--- config.mk ---
export PLATFORM = asap7
export DESIGN_NAME = ddr_wr_packer
export DESIGN_NICKNAME = d
export VERILOG_FILES = /design/src/rtl/ddr_wr_packer_pkg.sv /design/src/rtl/ddr_wr_packer_quant.sv /design/src/rtl/ddr_wr_packer.sv
export SDC_FILE = /design/constraint.sdc
export NUM_CORES = 1
export LEC_CHECK = 0
export ABC_AREA = 0
export BUFFER_PORTS_ARGS = -buffer_cell BUFx2_ASAP7_75t_R
export CORE_ASPECT_RATIO = 0.7
export CORE_MARGIN = 1
export CORE_UTILIZATION = 47
export CORNER = WC
export DETAILED_ROUTE_END_ITERATION = 8
export GPL_TIMING_DRIVEN = 0
export PLACE_DENSITY = 0.78
export SYNTH_ARGS = -nofsm -noshare
export SYNTH_HDL_FRONTEND = slang
export SYNTH_SLANG_ARGS = --single-unit
--- constraint.sdc ---
# times in ps, capacitances in fF
create_clock -name clk -period 2030 [get_ports clk]
set_input_delay 101.5 -clock clk [delete_from_list [all_inputs] [get_ports clk]]
set_output_delay 101.5 -clock clk [all_outputs]
set_load 1 [all_outputs]
--- src/rtl/ddr_wr_packer_pkg.sv ---
// Shared types and helpers for the DDR write-back packer.
package ddr_wr_packer_pkg;

    localparam int DATA_W_DEF = 8;
    localparam int DDR_W_DEF  = 256;
    localparam int LANES      = DDR_W_DEF / DATA_W_DEF;

    typedef logic [DDR_W_DEF-1:0] ddr_word_t;

    typedef enum logic [1:0] {
        IDLE,
        REQ,
        DATA,
        DONE
    } wr_state_t;

    function automatic int bw(input int n);
        return (n <= 1) ? 1 : $clog2(n);
    endfunction

endpackage

--- src/rtl/ddr_wr_packer_quant.sv ---
// Requantizer: arithmetic right shift of a signed result, then saturation to DATA_W.
// Round-half-up before the shift when ROUND_NEAREST_EN is defined.
module quant_sat #(
    parameter int RES_W   = 32,
    parameter int DATA_W  = 8,
    parameter int SHIFT_W = 5
) (
    input  logic signed [RES_W-1:0]  din,
    input  logic        [SHIFT_W-1:0] shift,
    output logic signed [DATA_W-1:0] dout
);

`ifdef ROUND_NEAREST_EN
    function automatic logic signed [RES_W:0] rnd_half_up(input logic signed [RES_W:0] x,
                                                          input logic [SHIFT_W-1:0] s);
        logic signed [RES_W:0] bias;
        bias = '0;
        if (s != '0) bias[s - 1'b1] = 1'b1;
        return x + bias;
    endfunction
`endif

    function automatic logic signed [DATA_W-1:0] sat(input logic signed [RES_W:0] x);
        logic signed [RES_W:0] hi;
        logic signed [RES_W:0] lo;
        hi = {{(RES_W + 2 - DATA_W){1'b0}}, {(DATA_W - 1){1'b1}}};
        lo = {{(RES_W + 2 - DATA_W){1'b1}}, {(DATA_W - 1){1'b0}}};
        if (x > hi)
            return hi[DATA_W-1:0];
        else if (x < lo)
            return lo[DATA_W-1:0];
        else
            return x[DATA_W-1:0];
    endfunction

    logic signed [RES_W:0] ext;
    logic signed [RES_W:0] shd;

    // One extra bit of headroom keeps the rounding add from wrapping.
    always_comb begin
        ext = {din[RES_W-1], din};
`ifdef ROUND_NEAREST_EN
        ext = rnd_half_up(ext, shift);
`endif
        shd  = ext >>> shift;
        dout = sat(shd);
    end

endmodule

--- src/rtl/ddr_wr_packer.sv ---
// Requantizes a signed result stream, packs DDR_W/DATA_W lanes per word and issues one
// write burst per start. Optional round-half-up requantization via ROUND_NEAREST_EN.
module ddr_wr_packer
    import ddr_wr_packer_pkg::*;
#(
    parameter int DATA_W     = 8,
    parameter int RES_W      = 32,
    parameter int DDR_W      = 256,
    parameter int DDR_ADDR_W = 32,
    parameter int BURST_W    = 16
) (
    input  logic                    clk,
    input  logic                    rst_n,
    input  logic                    start,
    input  logic [DDR_ADDR_W-1:0]   cfg_addr,
    input  logic [BURST_W-1:0]      cfg_len,
    input  logic [bw(RES_W)-1:0]    cfg_shift,
    input  logic                    in_valid,
    output logic                    in_ready,
    input  logic signed [RES_W-1:0] in_data,
    output logic                    wr_req,
    input  logic                    wr_req_ready,
    output logic [DDR_ADDR_W-1:0]   wr_addr,
    output logic [BURST_W-1:0]      wr_len,
    output logic                    wr_valid,
    input  logic                    wr_ready,
    output logic [DDR_W-1:0]        wr_data,
    output logic                    wr_last,
    output logic                    busy,
    output logic                    done
);

    localparam int NL      = DDR_W / DATA_W;
    localparam int LANE_W  = bw(NL);
    localparam int SHIFT_W = bw(RES_W);
    localparam logic [LANE_W-1:0] LAST_LANE = LANE_W'(NL - 1);

    wr_state_t                state;
    logic [LANE_W-1:0]        lane;
    logic [BURST_W-1:0]       in_words;
    logic [SHIFT_W-1:0]       shift_q;
    logic [DDR_W-1:0]         pack_p0;
    logic [DDR_W-1:0]         word_full;
    logic signed [DATA_W-1:0] q;
    logic                     acc;
    logic                     drain;
    logic                     lane_last;

    quant_sat #(
        .RES_W  (RES_W),
        .DATA_W (DATA_W),
        .SHIFT_W(SHIFT_W)
    ) u_quant (
        .din  (in_data),
        .shift(shift_q),
        .dout (q)
    );

    assign lane_last = (lane == LAST_LANE);
    assign drain     = wr_valid & wr_ready;
    assign in_ready  = (state == DATA) && (in_words < wr_len) &&
                       (!lane_last || !wr_valid || wr_ready);
    assign acc       = in_valid & in_ready;
    assign busy      = (state != IDLE);

    // The final lane bypasses the pack register straight into the output word.
    always_comb begin
        word_full = pack_p0;
        word_full[DDR_W-DATA_W +: DATA_W] = q;
    end

    // Stage p0: pack register, every lane is rewritten before it is read.
    always_ff @(posedge clk) begin
        if (acc) pack_p0[lane*DATA_W +: DATA_W] <= q;
    end

    // Stage p1: control FSM and output word register.
    always_ff @(posedge clk or negedge rst_n) begin
        if (!rst_n) begin
            state    <= IDLE;
            wr_req   <= 1'b0;
            wr_addr  <= '0;
            wr_len   <= '0;
            shift_q  <= '0;
            lane     <= '0;
            in_words <= '0;
            wr_valid <= 1'b0;
            wr_data  <= '0;
            wr_last  <= 1'b0;
            done     <= 1'b0;
        end else begin
            done <= 1'b0;
            case (state)
                IDLE: begin
                    if (start) begin
                        if (cfg_len != '0) begin
                            wr_addr  <= cfg_addr;
                            wr_len   <= cfg_len;
                            shift_q  <= cfg_shift;
                            lane     <= '0;
                            in_words <= '0;
                            wr_req   <= 1'b1;
                            state    <= REQ;
                        end else begin
                            done  <= 1'b1;
                            state <= DONE;
                        end
                    end
                end
                REQ: begin
                    if (wr_req_ready) begin
                        wr_req <= 1'b0;
                        state  <= DATA;
                    end
                end
                DATA: begin
                    if (acc) begin
                        if (lane_last) begin
                            lane     <= '0;
                            in_words <= in_words + 1'b1;
                            wr_valid <= 1'b1;
                            wr_data  <= word_full;
                            wr_last  <= (in_words == wr_len - 1'b1);
                        end else begin
                            lane <= lane + 1'b1;
                        end
                    end
                    if (drain && !(acc && lane_last)) begin
                        wr_valid <= 1'b0;
                        wr_last  <= 1'b0;
                    end
                    if (drain && wr_last) begin
                        done  <= 1'b1;
                        state <= DONE;
                    end
                end
                DONE: state <= IDLE;
                default: state <= IDLE;
            endcase
        end
    end

endmodule
# [Word level (Yosys, flattened, before mapping)]
# Index checks and enable logic that the tools add are counted.
[word_totals] reg_bits=592 inputBits=91 output_inout_bits=310
[op_classes] addsub=4 n_lt_le_gt_ge=3 eq_ne=11 n_shift=3 muxes=32 n_bitwise=2 n_reduce_logical=24
[op_table] cell="$bwmux 256" n=1
[op_table] cell="$shift 8x34->256 const A" n=1
[op_table] cell="$shiftx 8x34->256" n=1
[op_table] cell="$mux 16" n=4
[op_table] cell="$neg 8->34" n=1
[op_table] cell="$gt 33x8->1 const B" n=1
[op_table] cell="$lt 33x8->1 const B" n=1
[op_table] cell="$sshr 32x5->33" n=1
[op_table] cell="$pmux 16 s2" n=1
[op_table] cell="$mux 5" n=4
[op_table] cell="$add 16x1->16 const B" n=1
[op_table] cell="$eq 16x16->1" n=1
[op_table] cell="$lt 16x16->1" n=1
[op_table] cell="$mux 8" n=2
[op_table] cell="$reduce_bool 16->1" n=1
[op_table] cell="$sub 16x1->16 const B" n=1
[op_table] cell="$mux 1" n=12
[op_table] cell="$reduce_and 3->1" n=4
[op_table] cell="$ne 2x2->1 const B" n=5
[op_table] cell="$pmux 5 s2" n=1
[op_table] cell="$reduce_bool 2->1" n=5
[op_table] cell="$mux 2" n=4
[op_table] cell="$pmux 2 s4" n=1
[op_table] cell="$reduce_and 4->1" n=2
[op_table] cell="other kinds (12)" n=22

# [Logic depth before layout (Yosys ltp)]
# Gate-level depths: netlist of run 1.
[logic_depth] depth_word=11 ltp_mapped=13 mapped_depth_nobuf=9

# [By module]
# From an unflattened synthesis of run 1, not the netlist that was laid out.
[hier_totals] hier_cells=3046 area_unflattened_um2=433.945
[by_module_without_submodules] mod="ddr_wr_packer" instances=1 cells_each=2669 area_each_um2=394.520 seq_area_each_um2=199.688
[by_module_without_submodules] mod="quant_sat" instances=1 cells_each=377 area_each_um2=39.424 seq_area_each_um2=0.000

# [Worst setup path before layout of run 1]
# Ideal clock, no wire load.
[synth_path] path_kind="register to register" startpoint="reg shift_q[1]" endpoint="reg wr_data[248]" setup_ps=34.3 arrival_time_ps=670.6 required_ps=1995.7 path_slack_ps=1325.2 path_stages_with_launch=13 period_less_slack_ps=704.8 cell_sequence="DFFASRHQNx1 -> BUFx6f -> BUFx4f -> BUFx2 -> OAI21x1 -> AO211x2 -> AND4x1 -> AND5x1 -> AO31x2 -> AND3x1 -> AO22x1 -> BUFx2 -> OA21x2"
[synth_between] elab_chain_cells=4 word_cells_on_any_way=5 classes_between="2 x order compare; 1 x shift; 2 x mux"
[synth_lines] element="start: declaration" line="ddr_wr_packer.sv:41" rtl="logic [SHIFT_W-1:0] shift_q;"
[synth_lines] element="start signal: assignment" line="ddr_wr_packer.sv:99" rtl="shift_q <= cfg_shift;"
[synth_lines] element="$sshr 32x5->33 *" line="ddr_wr_packer_quant.sv:45" rtl="shd = ext >>> shift;"
[synth_lines] element="$lt 33x8->1" line="ddr_wr_packer_quant.sv:30" rtl="else if (x < lo)"
[synth_lines] element="$mux 8" line="ddr_wr_packer_quant.sv:30"
[synth_lines] element="$mux 8 *" line="ddr_wr_packer_quant.sv:28" rtl="if (x > hi)"
[synth_lines] element="end signal: assignment" line="ddr_wr_packer.sv:122" rtl="wr_data <= word_full;"
[synth_lines] element="end: declaration" line="ddr_wr_packer.sv:27" rtl="output logic [DDR_W-1:0] wr_data,"
# Mark *: on every way between the ends. The rest lies on a longest branch, timed or not.
# A chain may end at the register's enable or synchronous reset.

# [Worst setup path in the final report of run 1]
[layout_path] startpoint="reg shift_q[1]" endpoint="reg pack_p0[58]"
[layout_between] elab_chain_cells=6 word_cells_on_any_way=7 classes_between="2 x order compare; 2 x shift; 3 x mux"
[layout_lines] element="$sshr 32x5->33 *" line="ddr_wr_packer_quant.sv:45"
[layout_lines] element="$lt 33x8->1" line="ddr_wr_packer_quant.sv:30"
[layout_lines] element="$mux 8" line="ddr_wr_packer_quant.sv:30"
[layout_lines] element="$mux 8 *" line="ddr_wr_packer_quant.sv:28"
[layout_lines] element="$shiftx 8x34->256 *" line="ddr_wr_packer.sv:74" rtl="if (acc) pack_p0[lane*DATA_W +: DATA_W] <= q;"
[layout_lines] element="$bwmux 256 *" line="ddr_wr_packer.sv:74"
[layout_lines] element="end signal: indexed assignment" line="ddr_wr_packer.sv:74"
[layout_lines] element="end: declaration" line="ddr_wr_packer.sv:42" rtl="logic [DDR_W-1:0] pack_p0;"
# Marked as above.

==> flow_summary_export.csv, run 1 <==
group,metric,value,unit
placement,place_congestion,0.607,
clocking,tritoncts,"done",
floorplanning,dieArea,979,um^2
setup_path,critPathBufInv,4,
setup_path,cp_cell_sequence,"BUFx6f -> BUFx4f -> BUFx2 -> OAI21x1 -> AO21x1 -> AO222x2 -> AND5x1 -> AO31x2 -> AND3x1 -> AO22x1 -> BUFx2 -> OA21x2",
setup_path,arrival,982,ps
global_route,grt_pass1_vias,26052,
sta,skew,19.4,ps
setup_path,crit_top_cell,"BUFx2",
clocking,cts-buffers-inserted,31,
global_route,grt_max_degree,68,
sta,period_needed,861,ps
sta,rsz0062_at_grt,"no",
clocking,clk_latency,155,ps
floorplanning,row_count,90,
setup_path,cp-end-kind,"register",
yosys,syn-cell-area,402,um^2
global_route,grt_use_total,11.9,%
yosys,syn_area_per_cell,0.139,um^2
route,drt_pass1_iterations,4,
clocking,clk_pin_slew,27,ps
yosys,yosys_warnings,1,
setup_path,cpLargestDelayFamily,"compound AO/OA/AOI/OAI gates",
setup_path,crit_path_max_incr_delay,116,ps
floorplanning,chipHeight,26.5,um
clocking,htreeDepth,1,
layout,diodes,0,
route,drc_errors,0,
setup_path,crit_path_start_kind,"register",
power,power_leakage,5560,nW
yosys,ys_types,47,
yosys,synth_seq_cells,584,
clocking,cts_setup_buffers,0,
layout,syn_to_final_growth,18.7,%
placement,dp_hpwl,7.41,mm
sta,max_freq,1.16,GHz
route,postRouteAntennaNets,0,
clocking,ctsLongestPathBuffers,3,
route,wire_per_inst,2.50,um
layout,drive_above_1_share,38.6,%
sta,slew_violations,0,
power,irDropWorstVdd,0.918,mV
placement,pre_cts_ws,1180,ps
power,power.density,1810,nW/um^2
floorplanning,start_util,47.4,%
yosys,synth.largest_area_cell,"DFFASRHQNx1",
yosys,postSynthCellCount,2885,
sta,fin_tns_setup,0,ps
route,wl,10.0,mm
setup_path,worstPathMaxFanout,10,
route,vias,29661,
yosys,async_flop_share,57.5,%
setup_path,critPathRequiredTime,2151,ps
hold_path,hp-class,"input pin to asynchronous set/reset pin",
route,drt-vias-per-instance,7.39,
sta,hold_viol,0,
setup_path,cp_slowest_cell,"DFFASRHQNx1",
floorplanning,num_io_pins,401,
sta,setup_viol,0,
yosys,seq_area_frac_synth,49.6,%
global_route,grt_first_pass_wirelength,14.7,mm
sta,slew_headroom,47.1,%
yosys,synth.top_cells.by_area,"DFFASRHQNx1 32%, DFFHQNx1 18%, OA21x2 13%",
clocking,root_buffer,"BUFx8",
sta,setup_ws,1169,ps
yosys,synth_flop_cell,"DFFASRHQNx1",
layout,nets,3856,
sta,hold_ws,7.46,ps
setup_path,critPathKind,"register to register",
global_route,grt-ovfl-total,0,
sta,fin_crit_sh,42.4,%
yosys,synth_top_area_share,31.6,%
status,outcome,"finished clean",
sta,tightest_slew,169,ps
floorplanning,core_area,849,um^2
clocking,clock-sinks,584,
flow_run,drv_cap,0,
floorplanning,die_w,37.0,um
placement,io_buffers,400,
route,first_iter_violations,761,
-- layout make-up --
type                       count  area (um^2)
clock buffer                  45         13.0
fill                        4242          371
clock inverter                13         1.78
multi-input combinational   1703          170
sequential                   584          200
tap                          226         6.59
tie                          336         14.7
timing repair buffer         512         39.3
buffer                       210         16.1
inverter                     387         16.9
-- where the power goes --
part,internal (W),switching (W)
Combinational,0.000164,0.000184
Clock,0.000111,0.0000963
Sequential,0.000270,0.0000328
Total,0.000545,0.000313
-- synth_stat cells, drive strengths merged (12+ instances only) --
cell type / count
OR4: 27
INV: 387
AND4: 13
OR3: 55
OA211: 69
OR2: 18
OAI21: 30
AOI21: 15
NAND2: 534
AND3: 34
XNOR2: 20
OR5: 18
AO22: 13
DFFHQN: 248
NOR2: 92
OA21: 507
AO21: 125
AND2: 35
DFFASRHQN: 336
AOI22: 12
AND5: 14
BUF: 210
-- layer usage --
metal / vias up / wire, um / part of all wire, % / global-route usage [%]
M7: - / 0 / 0 / 0
M6: 0 / 0 / 0 / 0
M5: 2 / 291 / 2.9 / 1.74
M4: 350 / 1330 / 13 / 3.51
M3: 2213 / 4650 / 46 / 22.9
M2: 16283 / 3770 / 38 / 30.2
M1: 10813 / - / - / -
-- timing repair --
| item | CTS | global route |
|---|---|---|
| endpoints found under the setup margin | 0 | 0 |
| hold buffers | 93 | 14 |
| endpoints found under the hold margin | 90 | 14 |
-- path summary, 6_finish.rpt --
path                               from            to  slack (ps)  cells after the start
setup / recovery             shift_q[1]   pack_p0[58]        1169                     12
hold / removal                    rst_n   wr_data[91]           7                      3
setup reg to reg             shift_q[1]   pack_p0[58]        1169                     12
hold reg to reg            pack_p0[164]  wr_data[164]          80                      2
max in group asynchronous         rst_n    shift_q[0]        1865                      4
min in group clk                  start       lane[2]          15                      3
-- cell families (layout without fill, tap and decap cells) --
family	after synthesis	in the layout	share of synthesized area, %
other	1	336	0.0109
AO/OA/AOI/OAI	830	830	22.2
flip-flops	584	584	49.6
adder cells (fa/ha/maj)	1	1	0.0326
XOR/XNOR	22	22	0.877
buffers and inverters	597	1167	8.21
AND/OR/NAND/NOR	850	850	19.1
-- per-stage QoR --
step                instances  utilization [%]  instance area [um^2]  power, W
floorplan                3220                -                   417  0.000584
global placement         3846             53.3                   453  0.000650
detailed placement       3851             53.6                   455  0.000654
CTS                      4002             56.2                   477  0.000860
global route             4016             56.3                   478  0.000889
finish                   4016             56.3                   478  0.000864
-- worst reg2reg max path, stage delays in order (launching register included) --
cell and delay, ps:
DFFASRHQNx1 116, BUFx6f 48, BUFx4f 42, BUFx2 60, OAI21x1 44, AO21x1 61
AO222x2 65, AND5x1 66, AO31x2 38, AND3x1 68, AO22x1 77, BUFx2 79
OA21x2 62
-- cell usage in the layout (no fill, tap or decap), types with 20 or more instances in the layout --
cell,n
OA211x2,69
OA21x2,507
AND3x1,34
BUFx16f,28
XNOR2x2,20
BUFx3,30
OR4x1,26
DFFHQNx1,248
DFFASRHQNx1,336
TIEHIx1,336
AO21x1,125
NAND2x1,533
NOR2x1,92
BUFx2,680
OR3x1,55
OAI21x1,30
INVx1,387
AND2x2,35
-- registers in the layout, indices dropped and copies added, names as in the netlist, 2 cells and up --
name	count
in_words	16
wr_data	256
wr_len	16
wr_addr	32
lane	5
shift_q	5
pack_p0	248
state	2
Power figures use the tool's default switching activity.
==> inputs of run 2 (changes only) <==
==> constraint.sdc (replaced) <==
# times in ps, capacitances in fF
create_clock -name clk -period 800 [get_ports clk]
set_input_delay 40 -clock clk [delete_from_list [all_inputs] [get_ports clk]]
set_output_delay 40 -clock clk [all_outputs]
set_load 1 [all_outputs]
==> run 2 against run 1 <==
  * Critical path depth is 1 higher
  * Sequential power rose to 2.5 times the previous value
  * First-iteration DRC count decreased by 2.9%
  * Utilization increased by 1.2 points
  * Clock skew grew 0.48 ps
  * Critical path type unchanged
  * Largest cell class unchanged
  * Largest power group unchanged
==> flow_summary_export.csv, run 2 (synthesized netlist as in run 1, its figures left out) <==
group,metric,value,unit
global_route,grt_first_pass_wirelength,15.2,mm
clocking,clock-sinks,584,
sta,max_freq,1.27,GHz
global_route,grt_max_degree,68,
route,first_iter_violations,739,
global_route,grt_pass1_vias,27036,
setup_path,arrival,930,ps
status,outcome,"finished clean",
floorplanning,start_util,47.4,%
sta,rsz0062_at_grt,"no",
sta,setup_viol,0,
floorplanning,core_area,849,um^2
route,vias,30436,
floorplanning,row_count,90,
route,postRouteAntennaNets,0,
sta,setup_ws,12.4,ps
placement,place_congestion,0.607,
placement,pre_cts_ws,-32.2,ps
route,drt-vias-per-instance,7.35,
layout,regMostFlops,"wr_data",
setup_path,crit_path_start_kind,"register",
clocking,root_buffer,"BUFx8",
floorplanning,num_io_pins,401,
layout,multi_input_area,170,um^2
setup_path,critPathRequiredTime,942,ps
sta,tightest_slew,180,ps
route,wire_per_inst,2.49,um
sta,slew_headroom,43.8,%
floorplanning,die_w,37.0,um
clocking,cts-buffers-inserted,31,
global_route,grt_use_total,12.3,%
layout,layout_common_cells,"784 x BUFx2, 531 x NAND2x1, 507 x OA21x2",
placement,dp_hpwl,7.41,mm
setup_path,critPathKind,"register to register",
layout,fillers,4194,
clocking,clk_latency,155,ps
layout,drive_above_1_share,40.9,%
clocking,htreeDepth,1,
layout,diodes,0,
placement,io_buffers,400,
clocking,clk_pin_slew,27,ps
power,power_leakage,5720,nW
floorplanning,chipHeight,26.5,um
route,wl,10.3,mm
route,drc_errors,0,
layout,reg_top3,"wr_data: 256 flops, pack_p0: 248 flops, wr_addr: 32 flops",
layout,syn_to_final_growth,21.3,%
floorplanning,dieArea,979,um^2
placement,placed_cells,3851,
clocking,tritoncts,"done",
power,irDropWorstVdd,2.32,mV
setup_path,worstPathMaxFanout,10,
sta,hold_viol,0,
layout,nets,3983,
setup_path,cp-end-kind,"register",
layout,final-seq-area,200,um^2
layout,largest_reg_flops,256,
power,power.density,4600,nW/um^2
sta,period_needed,788,ps
sta,fin_crit_sh,98.5,%
layout,stdcell_count,4143,
layout,final_common_cell,"BUFx2",
sta,skew,19.8,ps
clocking,ctsLongestPathBuffers,3,
route,drt_pass1_iterations,4,
power,power.total,0.00225,W
flow_run,drv_cap,0,
sta,slew_violations,0,
global_route,grt-ovfl-total,0,
hold_path,hp-class,"input pin to asynchronous set/reset pin",
run 2: changes by cell type in the layout (fill, tap and decap cells not counted), sizes merged:
cell | previous run | this run
BUF | 767 | 894
run 2: path summary, 6_finish.rpt:
kind	startpoint	slack, ps	cells past startpoint	end
setup / recovery	shift_q[1]	12	13	wr_data[249]
hold / removal	rst_n	6	6	wr_data[91]
max in group asynchronous	rst_n	546	8	wr_addr[29]
setup reg to reg	shift_q[1]	12	13	wr_data[249]
hold reg to reg	pack_p0[164]	78	2	wr_data[164]
min in group clk	wr_ready	16	5	state[0]
run 2: per-layer routing:
metal  wire [um]  vias up  part of all wire, %  GRT usage, %
M5           327        8                  3.2          2.04
M6             1        0               0.0097             0
M7             0        -                    0             0
M1             -    11067                    -             -
M2          3800    16589                   37          30.6
M3          4870     2376                   47          24.2
M4          1310      396                   13          3.45
run 2: final cells by class:
| type | instances | area share, % |
|---|---|---|
| inverters | 387 | 3.47 |
| tie cells | 336 | 3.01 |
| plain buffers | 210 | 3.45 |
| repair buffers | 639 | 9.97 |
| clock inverters | 13 | 0.364 |
| flip-flops and latches | 584 | 40.9 |
| multi-input cells | 1703 | 34.8 |
| well taps | 226 | 1.35 |
| clock buffers | 45 | 2.67 |
run 2: report_power, final:
group / internal, W / switching [W] / total [W] / leakage [nW]
Clock: 0.000282 / 0.000245 / 0.000527 / 306
Sequential: 0.000685 / 0.0000841 / 0.000770 / 1460
Combinational: 0.000458 / 0.000486 / 0.000948 / 3960
run 2: through the flow:
step / hold slack [ps] / TNS [ps] / util, % / area (um^2)
finish: 6.31 / 0 / 57.5 / 488
global route: 2.31 / 0 / 57.5 / 488
CTS: 0.538 / -4.98 / 57.4 / 487
detailed placement: 57.6 / -2057 / 53.6 / 455
global placement: 76.2 / -109036 / 53.3 / 453
floorplan: 11.8 / 0 / - / 417
run 2: critical path, cell delays in order (launching register included):
cell and delay [ps]:
DFFASRHQNx1 109, BUFx6f 45, BUFx4f 43, NAND2x1 38
OA211x2 46, OR3x1 47, NAND3x1 21, AO33x2 65
OR5x1 91, BUFx2 43, OR4x1 63, AO22x2 61
BUFx4f 49, OA21x2 44
run 2: repair_timing:
action                                  in CTS  in global routing
endpoints found under the hold margin      272                  1
pin swaps                                    0                  4
setup buffers                                1                  5
endpoints found under the setup margin     198                445
hold buffers                               227                  1
==> inputs of run 3 (changes only) <==
--- a/config.mk
+++ b/config.mk
@@ -13,7 +13,9 @@
 export CORNER = WC
 export DETAILED_ROUTE_END_ITERATION = 8
 export GPL_TIMING_DRIVEN = 0
-export PLACE_DENSITY = 0.78
+export PLACE_DENSITY = 0.77
 export SYNTH_ARGS = -nofsm -noshare
 export SYNTH_HDL_FRONTEND = slang
+export SYNTH_HIERARCHICAL = 1
+export SYNTH_MINIMUM_KEEP_SIZE = 0
 export SYNTH_SLANG_ARGS = --single-unit
==> run 3 against run 2 <==
  * The run now ends with negative setup slack unresolved
  * Count of clock-buffer cells in the layout stayed put
  * Non-clock buffer count grew 91
  * Clock power increased by 3%
  * Worst hold slack improved by 1.0 ps
  * Via count grew 17%
  * Power rose by 3.2%
  * Register-to-register slack lost 25 ps
  * Global-route usage grew 1.2 points
  * Largest cell class unchanged
==> flow_summary_export.csv, run 3 <==
group,metric,value,unit
yosys,synth_compound_area_share,23.8,%
flow_run,drv_cap,0,
setup_path,crit_top_cell,"BUFx6f",
power,power.density,4440,nW/um^2
sta,slew_headroom,27.9,%
clocking,cts-buffers-inserted,31,
layout,diodes,0,
setup_path,crit_path_max_incr_delay,94,ps
yosys,synth_comb_area_leader,"compound AO/OA/AOI/OAI gates",
sta,tightest_slew,231,ps
power,irDropWorstVdd,2.44,mV
setup_path,cp-end-kind,"register",
layout,syn_to_final_growth,20.2,%
yosys,synth_top_area_share,29.4,%
global_route,grt_first_pass_wirelength,18.0,mm
clocking,ctsLongestPathBuffers,3,
hold_path,hp-class,"input pin to register",
layout,largest_reg_flops,256,
setup_path,critPathKind,"register to register",
setup_path,cpLargestDelayFamily,"compound AO/OA/AOI/OAI gates",
sta,max_freq,1.23,GHz
route,first_iter_violations,1103,
route,postRouteAntennaNets,0,
layout,reg_top3,"wr_data: 256 flops, pack_p0: 248 flops, wr_addr: 32 flops",
sta,skew,21.7,ps
route,drt_pass1_iterations,4,
route,wl,12.3,mm
power,power_leakage,5880,nW
status,violations,"negative setup slack",
layout,stdcell_count,4305,
route,vias,35487,
layout,drive_above_1_share,31.4,%
yosys,synth_fa_ha_area_share,0.0302,%
floorplanning,start_util,47.6,%
sta,setup_viol,29,
setup_path,crit_path_start_kind,"register",
clocking,clk_pin_slew,26,ps
floorplanning,num_io_pins,401,
layout,final_common_cell,"BUFx2",
clocking,htreeDepth,1,
yosys,ys_types,47,
placement,io_buffers,399,
yosys,synth.top_cells.by_area,"DFFASRHQNx1 29%, DFFHQNx1 17%, AOI21x1 12%",
yosys,synth-xor-area-share,0.924,%
setup_path,critPathBufInv,5,
yosys,synth_most_common_cell,"AOI21x1",
power,power.total,0.00232,W
global_route,grt_pass1_vias,30204,
placement,pre_cts_ws,-118,ps
yosys,seq_area_frac_synth,46.0,%
yosys,syn_area_per_cell,0.142,um^2
yosys,synth.largest_area_cell,"DFFASRHQNx1",
clocking,root_buffer,"BUFx8",
sta,slew_violations,0,
placement,place_congestion,0.641,
floorplanning,dieArea,1050,um^2
clocking,clock-sinks,584,
clocking,tritoncts,"done",
global_route,grt-ovfl-total,0,
floorplanning,row_count,93,
placement,place_area,487,um^2
yosys,yosys.area_share.simple,19.7,%
yosys,synth_common_cells,"454 x AOI21x1, 433 x AND4x1, 414 x INVx1, 336 x DFFASRHQNx1, 275 x BUFx2",
global_route,grt_max_degree,76,
sta,fin_crit_sh,102,%
setup_path,cp_cell_sequence,"INVx2 -> BUFx6f -> BUFx12f -> NAND2x2 -> OA211x2 -> BUFx6f -> OA33x2 -> OA21x2 -> OR4x1 -> OA31x2 -> AOI211x1 -> AO22x2 -> INVx4 -> OR2x6 -> OR3x1 -> AND4x1 -> AOI21x1",
yosys,postSynthCellCount,3046,
sta,rsz0062_at_grt,"yes",
yosys,synth_seq_cells,584,
floorplanning,die_w,38.3,um
yosys,yosys_warnings,33,
sta,setup_ws,-12.6,ps
yosys,syn-cell-area,434,um^2
route,drc_errors,0,
sta,fin_tns_setup,-104,ps
route,wire_per_inst,2.86,um
setup_path,cp_slowest_cell,"DFFASRHQNx1",
yosys,async_flop_share,57.5,%
yosys,synth_flop_cell,"DFFASRHQNx1",
sta,period_needed,813,ps
placement,dp_hpwl,9.10,mm
layout,fillers,4390,
global_route,grt_use_total,13.4,%
status,outcome,"finished with violations",
setup_path,critPathRequiredTime,926,ps
setup_path,worstPathMaxFanout,8,
floorplanning,core_area,911,um^2
sta,hold_viol,0,
floorplanning,chipHeight,27.4,um
layout,fin_area,522,um^2
layout,nets,4138,
setup_path,arrival,939,ps
clocking,clk_latency,162,ps
layout,regMostFlops,"wr_data",
route,drt-vias-per-instance,8.24,
placement,placed_cells,4018,
layout,layout_common_cells,"872 x BUFx2, 454 x AOI21x1, 433 x AND4x1",
## run 3: changes by cell type after synthesis, moves of 43 or more
cell,previous run,this run
NAND2x1,533,65
AOI21x1,15,454
AND5x1,13,56
OA21x2,507,36
NOR2x1,92,26
AND3x1,34,114
BUFx2,174,275
AND4x1,13,433
## run 3: tightest hold or removal path, cell delays in order
cell and delay, ps:
BUFx2 23, BUFx2 26, BUFx2 26, AND3x1 20
BUFx2 26, AO21x1 26
## run 3: path summary, 6_finish.rpt
path,from,endpoint,slack (ps),cells past startpoint
max,shift_q[1],pack_p0[124],-13,17
min,cfg_addr[10],wr_addr[10],7,6
max reg2reg,shift_q[1],pack_p0[124],-13,17
min reg2reg,pack_p0[176],pack_p0[176],76,1
max in group asynchronous,rst_n,wr_addr[5],399,8
min in group asynchronous,rst_n,wr_data[91],14,5
## run 3: layout make-up
type / count / area [um^2] / area share [%]
Multi-Input combinational cell: 1736 / 193 / 37.0
Tie cell: 336 / 14.7 / 2.82
Buffer: 302 / 23.9 / 4.57
Inverter: 418 / 18.6 / 3.57
Clock buffer: 45 / 13.5 / 2.58
Sequential cell: 584 / 200 / 38.3
Tap cell: 233 / 6.79 / 1.30
Timing Repair Buffer: 638 / 49.1 / 9.42
Clock inverter: 13 / 2.23 / 0.427
## run 3: metal layers
layer	vias to the layer above	GRT usage (%)	wire [um]
M7	-	0	4
M6	2	0	14
M5	17	2.37	373
M4	390	5.34	1980
M3	3293	25.1	5580
M2	19282	33.5	4340
M1	12503	-	-
## run 3: cell families (layout without fill, tap and decap cells)
logic type,count (synthesis),in the layout
xor gates and xnor gates,25,25
adders and majority gates,1,1
buffers and inverters,725,1416
and+or+nand+nor,859,859
DFF,584,584
AOI/OAI and AO/OA,851,851
other,1,336
## run 3: stage by stage
step	util, %	hold slack, ps
2_1_floorplan	-	11.8
3_3_place_gp	53.2	76.0
3_5_place_dp	53.4	53.2
4_1_cts	57.0	0.159
5_1_grt	57.3	1.21
6_report	57.3	7.31
## run 3: timing repair
action	CTS	global route
setup endpoints to repair	180	116
hold buffers	193	0
cloned	0	2
hold endpoints to repair	232	0
pin swaps	19	21
gates resized for setup	50	38
setup buffers	21	18
## run 3: power by group
group          leakage, nW  total [W]  switching (W)  internal [W]
sequential            1760   0.000746      0.0000384      0.000706
clock                  320   0.000544       0.000248      0.000296
combinational         3800    0.00103       0.000589      0.000434
